==> config.mk <==
export PLATFORM = ihp-sg13g2
export DESIGN_NAME = neo_mc_detector
export DESIGN_NICKNAME = d
export VERILOG_FILES = /design/src/rtl/neo_pkg.sv /design/src/rtl/neo_chan_history.sv /design/src/rtl/neo_mc_detector.sv
export SDC_FILE = /design/constraint.sdc
export NUM_CORES = 2
export LEC_CHECK = 0
export BUFFER_PORTS_ARGS = -buffer_cell sg13g2_buf_2
export CAP_MARGIN = 20
export CORE_MARGIN = 20
export CORE_UTILIZATION = 60
export CTS_CLUSTER_DIAMETER = 100
export CTS_CLUSTER_SIZE = 6
export DETAILED_ROUTE_END_ITERATION = 8
export PLACE_DENSITY = 0.8
export SLEW_MARGIN = 0
export SYNTH_ARGS = -nofsm -noshare
export SYNTH_HDL_FRONTEND = slang
export SYNTH_HIERARCHICAL = 1
export SYNTH_SLANG_ARGS = --single-unit
==> constraint.sdc <==
create_clock -name Clk -period 13.2 [get_ports Clk]
set_input_delay 2.64 -clock Clk [delete_from_list [all_inputs] [get_ports Clk]]
set_output_delay 2.64 -clock Clk [all_outputs]
set_load 0.05 [all_outputs]
==> src/rtl/neo_pkg.sv <==
// neo_pkg: shared width helpers, default parameters and default-width types for the NEO detector
package neo_pkg;
  localparam int N_DEF = 16;
  localparam int C_DEF = 4;
  localparam int K_DEF = 1;
  localparam int REFRACT_DEF = 8;
  function automatic int cw_f(input int c);
    return c > 1 ? $clog2(c) : 1;
  endfunction
  function automatic int ew_f(input int n);
    return 2 * n + 1;
  endfunction
  typedef logic signed [N_DEF-1:0] sample_t;
  typedef logic signed [ew_f(N_DEF)-1:0] energy_t;
  typedef struct packed {
    logic valid;
    logic [cw_f(C_DEF)-1:0] chan;
    logic signed [2*N_DEF-1:0] sq;
    logic signed [2*N_DEF-1:0] xp;
  } stage1_t;
endpackage

==> src/rtl/neo_chan_history.sv <==
// neo_chan_history: per-channel (2K+1)-deep sample history with fill counters and stage-0 issue register
module neo_chan_history #(
  parameter int N = 16,
  parameter int C = 4,
  parameter int K = 1,
  parameter int CW = 2
) (
  input logic Clk,
  input logic reset,
  input logic en,
  input logic we,
  input logic [CW-1:0] chan,
  input logic signed [N-1:0] data,
  output logic issue,
  output logic [CW-1:0] issue_chan,
  output logic signed [N-1:0] x_new,
  output logic signed [N-1:0] x_mid,
  output logic signed [N-1:0] x_old
);
  localparam int D = 2 * K + 1;
  localparam int FW = $clog2(D + 1);
  logic signed [N-1:0] hist [C][D];
  logic [FW-1:0] fill [C];
  assign x_new = hist[issue_chan][0];
  assign x_mid = hist[issue_chan][K];
  assign x_old = hist[issue_chan][2*K];
  always_ff @(posedge Clk)
    if (reset) begin
      for (int i = 0; i < C; i++) begin
        fill[i] <= '0;
        for (int j = 0; j < D; j++) hist[i][j] <= '0;
      end
      issue <= 1'b0;
      issue_chan <= '0;
    end else if (en) begin
      issue <= we && fill[chan] >= FW'(D - 1);
      issue_chan <= chan;
      if (we) begin
        hist[chan][0] <= data;
        for (int j = 1; j < D; j++) hist[chan][j] <= hist[chan][j-1];
        fill[chan] <= fill[chan] == FW'(D) ? fill[chan] : fill[chan] + FW'(1);
      end
    end
endmodule

==> src/rtl/neo_mc_detector.sv <==
// neo_mc_detector: multi-channel lag-K NEO engine with threshold spike detection and refractory suppression
module neo_mc_detector import neo_pkg::*; #(
  parameter int N = N_DEF,
  parameter int C = C_DEF,
  parameter int K = K_DEF,
  parameter int REFRACT = REFRACT_DEF,
  localparam int CW = cw_f(C),
  localparam int EW = ew_f(N)
) (
  input logic Clk,
  input logic reset,
  input logic in_valid,
  output logic in_ready,
  input logic signed [N-1:0] in_data,
  input logic [CW-1:0] in_chan,
  input logic signed [EW-1:0] thr,
  output logic out_valid,
  input logic out_ready,
  output logic signed [EW-1:0] out_energy,
  output logic [CW-1:0] out_chan,
  output logic out_spike
);
  localparam int RW = REFRACT > 0 ? $clog2(REFRACT + 1) : 1;
  typedef struct packed {
    logic valid;
    logic [CW-1:0] chan;
    logic signed [2*N-1:0] sq;
    logic signed [2*N-1:0] xp;
  } s1_t;
  logic en, we, issue, spike;
  logic [CW-1:0] issue_chan;
  logic signed [N-1:0] x_new, x_mid, x_old;
  logic signed [2*N-1:0] sq, xp;
  logic signed [EW-1:0] energy;
  logic [RW-1:0] refr [C];
  s1_t s1;
  assign en = !out_valid || out_ready;
  assign in_ready = en;
  assign we = in_valid && en && 32'(in_chan) < C;
  neo_chan_history #(.N(N), .C(C), .K(K), .CW(CW)) u_hist (
    .Clk(Clk),
    .reset(reset),
    .en(en),
    .we(we),
    .chan(in_chan),
    .data(in_data),
    .issue(issue),
    .issue_chan(issue_chan),
    .x_new(x_new),
    .x_mid(x_mid),
    .x_old(x_old)
  );
  always_comb begin
    sq = x_mid * x_mid;
    xp = x_new * x_old;
    energy = EW'($signed(s1.sq)) - EW'($signed(s1.xp));
    spike = energy > thr && refr[s1.chan] == '0;
  end
  always_ff @(posedge Clk)
    if (reset) s1 <= '0;
    else if (en) s1 <= '{valid: issue, chan: issue_chan, sq: sq, xp: xp};
  always_ff @(posedge Clk)
    if (reset) begin
      out_valid <= 1'b0;
      out_energy <= '0;
      out_chan <= '0;
      out_spike <= 1'b0;
      for (int i = 0; i < C; i++) refr[i] <= '0;
    end else if (en) begin
      out_valid <= s1.valid;
      if (s1.valid) begin
        out_energy <= energy;
        out_chan <= s1.chan;
        out_spike <= spike;
        refr[s1.chan] <= spike ? RW'(REFRACT) : refr[s1.chan] - RW'(refr[s1.chan] != '0);
      end
    end
endmodule

==> summary.md <==
| Metric | Value |
|---|---|
| Simple logic cell fraction of the synthesized area | `25.9%` |
| Area fraction in compound gates after synthesis | `16.8%` |
| Worst path required time | `13.36 ns` |
| Final period util | `47.2%` |
| PostCTS Resize Cnt | `0` |
| Final Hold Viols | `0` |
| HP Class | `register to register` |
| FP Rows | `96` |
| Sequential group share of total power | `52.5%` |
| Register area share after synthesis | `19.5%` |
| Register area | `15900 sq um` |
| Pint | `2.14 mW` |
| Fmax | `161 MHz` |
| Main combinational cell family by area after synthesis | `simple AND/OR/NAND/NOR gates` |
| Congestion Overflow GR | `0` |
| Final WS setup | `6.98 ns` |
| GRT busiest layer | `Metal2` |
| Vias | `43310` |
| RSZ-0062 raised after global routing | `false` |
| GRT Util Overall | `12.9%` |
| Layout cell share with drive strength beyond 1 | `2.96%` |
| Peak VDD IR | `0.00249 V` |
| Core box area | `134000 sq um` |
| Die Area | `167000 sq um` |
| Number of nets with antenna violations after routing | `0` |
| DR pass1 iterations | `5` |
| Total Nets Final | `6715` |
| H-tree lvl count | `3` |
| Post-synth cell types | `40` |
| Pre-CTS setup slack | `7.07 ns` |
| Switch share | `17.1%` |
| Slew Limit Headroom | `78.0%` |
| Metal4 usage | `0.478%` |
| WL Metal3 | `73100 um` |
| I/O Pins | `93` |
| Status | `finished clean` |
| Comb power frac | `6.7%` |
| Setup tns final | `0 ns` |
| Sink Count | `325` |
| Xor/xnor cell area share of the yosys netlist | `18.5%` |
| DIE WIDTH | `409 um` |
| CP max-delay cell | `mux4_1` |
| FF+latch count, synth | `325` |
| IO Port Bufs | `92` |
| Worst stage delay on the critical path | `0.41 ns` |
| N_taps | `0` |
| Mean Syn Cell Area | `12.7 sq um` |
| # hold bufs at CTS | `0` |
| Post-synth top area cell | `dfrbpq_1` |
| Fin. max-slew vios | `0` |
| Area share of the largest cell type after synthesis | `19.5%` |
| Post-Route WL | `171000 um` |
| LEAKAGE | `3520 nW` |
| Initial cell density of the core | `61.1%` |
| Max-fanout violation count | `0` |
| Design area | `83300 sq um` |
| GR Util Metal2 | `32.4%` |
| Synthesis warning total | `4` |
| Total CTS buffers | `65` |
| Ant diodes | `0` |
| Ys flop type | `dfrbpq_1` |
| Post-DP Area | `80300 sq um` |
| Initial antenna violation count | `1` |
| Vias in the first global route | `41273` |
| Crit path DAT | `6.39 ns` |
| Largest net degree at the start of global routing | `9` |
| Power share of the clock group | `40.8%` |
| Iteration-0 DRC Markers | `2794` |
| CTS tree | `built` |
| CTS Buffer Depth | `3` |
| Via/cell ratio | `6.50` |
| Gate count of the mapped netlist | `6416` |
| Crit end category | `register` |
| Sw power | `442 uW` |
| First-pass GRT wire length | `268000 um` |
| Worst-Skew Late Latency | `0.29 ns` |
| Top post-synthesis cells by area | `dfrbpq_1 (19%), xnor2_1 (14%), nand2_1 (7.0%), o21ai_1 (6.8%), a21oi_1 (4.9%)` |
| Global placer's final weighted congestion | `0.499` |
| CP Class | `register to register` |
| Metal4 routed WL | `10100 um` |
| Fin util | `62.3%` |
| HPWL Detailed | `139000 um` |
| Post-CTS Setup Bufs | `0` |
| Maxcap violations | `0` |
| Setup violators final | `0` |
| Metal3 usage | `20.1%` |
| Post-synthesis mux area share | `8.54%` |
| Setup Skew | `0.0104 ns` |
| Area Overhead vs Synth | `1.94%` |
| DRC violations left | `0` |
| DR WL/cell | `25.6 um` |
| PwrDens | `31.0 nW/um^2` |
| Multi-input gate area | `57000 sq um` |
| Minimum clock period | `6.22 ns` |
| Worst-path clk slew | `0.02 ns` |
| Slew @ Worst Pin | `0.552 ns` |
| Die H | `409 um` |
| Most used cell, CP | `xnor2_1` |
| CP max FO | `8` |
| Crit start category | `register` |
| FILL cells | `7244` |
| Metal2 wire length | `87200 um` |
| Root Driver | `buf_16` |
| Synthesized area | `81700 sq um` |
[final timing paths]
check                              start                endpoint  slack [ns]  cells past startpoint
hold reg to reg   out_spike$_SDFFE_PP0P_  out_spike$_SDFFE_PP0P_        0.29                      2
hold / removal    out_spike$_SDFFE_PP0P_  out_spike$_SDFFE_PP0P_        0.29                      2
setup / recovery                register     s1[31]$_SDFFE_PP0P_        6.98                     30
setup reg to reg                register     s1[31]$_SDFFE_PP0P_        6.98                     30
[final cells by class]
cell class / instances / area share, %
multi-input combinational: 5212 / 68.3
timing repair buffer: 526 / 4.78
inverter: 205 / 1.35
clock buffer: 65 / 3.54
tie: 325 / 2.83
clock inverter: 5 / 0.0457
sequential: 325 / 19.1
[flip-flops by register name (all words and copies together), names as in the netlist, named ones only]
register	count
refr	16
u_hist/hist	192
s1	65
out_chan	2
u_hist/fill	8
out_valid	1
u_hist/issue	1
u_hist/issue_chan	2
out_energy	33
out_spike	1
[metal layers]
layer	vias to the layer above	share of wire (%)
Metal5	-	0.17
Metal4	33	5.9
Metal3	1599	43
Metal2	19762	51
Metal1	21916	-
[critical path: cells and delay by family (launching register included)]
family	cells	cell delay [ns]
buffers and inverters	4	1.26
flip-flops	1	0.31
XOR/XNOR	7	1.40
multiplexers	1	0.41
AND/OR/NAND/NOR	7	1.08
AO/OA/AOI/OAI	11	1.65
[cells in the final DEF, fill, tap and decap left out, types with 65 or more instances in the layout]
cell and instances:
a221oi_1 66, buf_2 92, inv_1 204, and2_1 138, xor2_1 266, mux4_1 86, buf_16 65, a22oi_1 125
a21oi_1 441, or2_1 87, tiehi 325, o21ai_1 610, nand3_1 150, a21o_1 135, nor2_1 495, dfrbpq_1 325
nand4_1 104, nand2_1 788, nor2b_1 264, nor3_1 132, nand2b_1 154, xnor2_1 775, mux2_1 204, buf_1 434
[stage by stage]
stage | instances | total power, mW | hold WS, ns
floorplan | 6739 | 1.51 | 0.266
global placement | 6593 | 1.53 | 0.279
detailed placement | 6593 | 1.53 | 0.284
CTS | 6663 | 2.58 | 0.291
global route | 6663 | 2.64 | 0.303
finish | 6663 | 2.58 | 0.286
[synth_stat cells, types with 13 or more instances]
library cell and instances:
a21o_1 135, a21oi_1 441, a221oi_1 66, a22oi_1 125
and2_1 138, and3_1 38, and4_1 13, buf_1 401
buf_16 33, buf_2 127, buf_4 49, buf_8 62
dfrbpq_1 325, inv_1 201, mux2_1 204, mux4_1 86
nand2_1 788, nand2b_1 154, nand3_1 150, nand3b_1 62
nand4_1 104, nor2_1 495, nor2b_1 264, nor3_1 132
nor4_1 23, o21ai_1 610, or2_1 87, or3_1 17
xnor2_1 775, xor2_1 266
[power by group through the flow]
stage / clock, mW / sequential [mW] / combinational, mW
finish: 1.05 / 1.36 / 0.172
global route: 1.09 / 1.36 / 0.186
floorplan: 0 / 1.36 / 0.148
CTS: 1.05 / 1.36 / 0.168
detailed placement: 0 / 1.37 / 0.167
global placement: 0 / 1.37 / 0.164
[cell families after synthesis]
| logic type | count (synthesis) |
|---|---|
| and+or+nand+nor | 2493 |
| AOI/OAI and AO/OA | 1388 |
| xor gates and xnor gates | 1041 |
| buffers and inverters | 877 |
| DFF | 325 |
| muxes | 290 |
| other | 2 |
(Power assumes the default switching activity.)
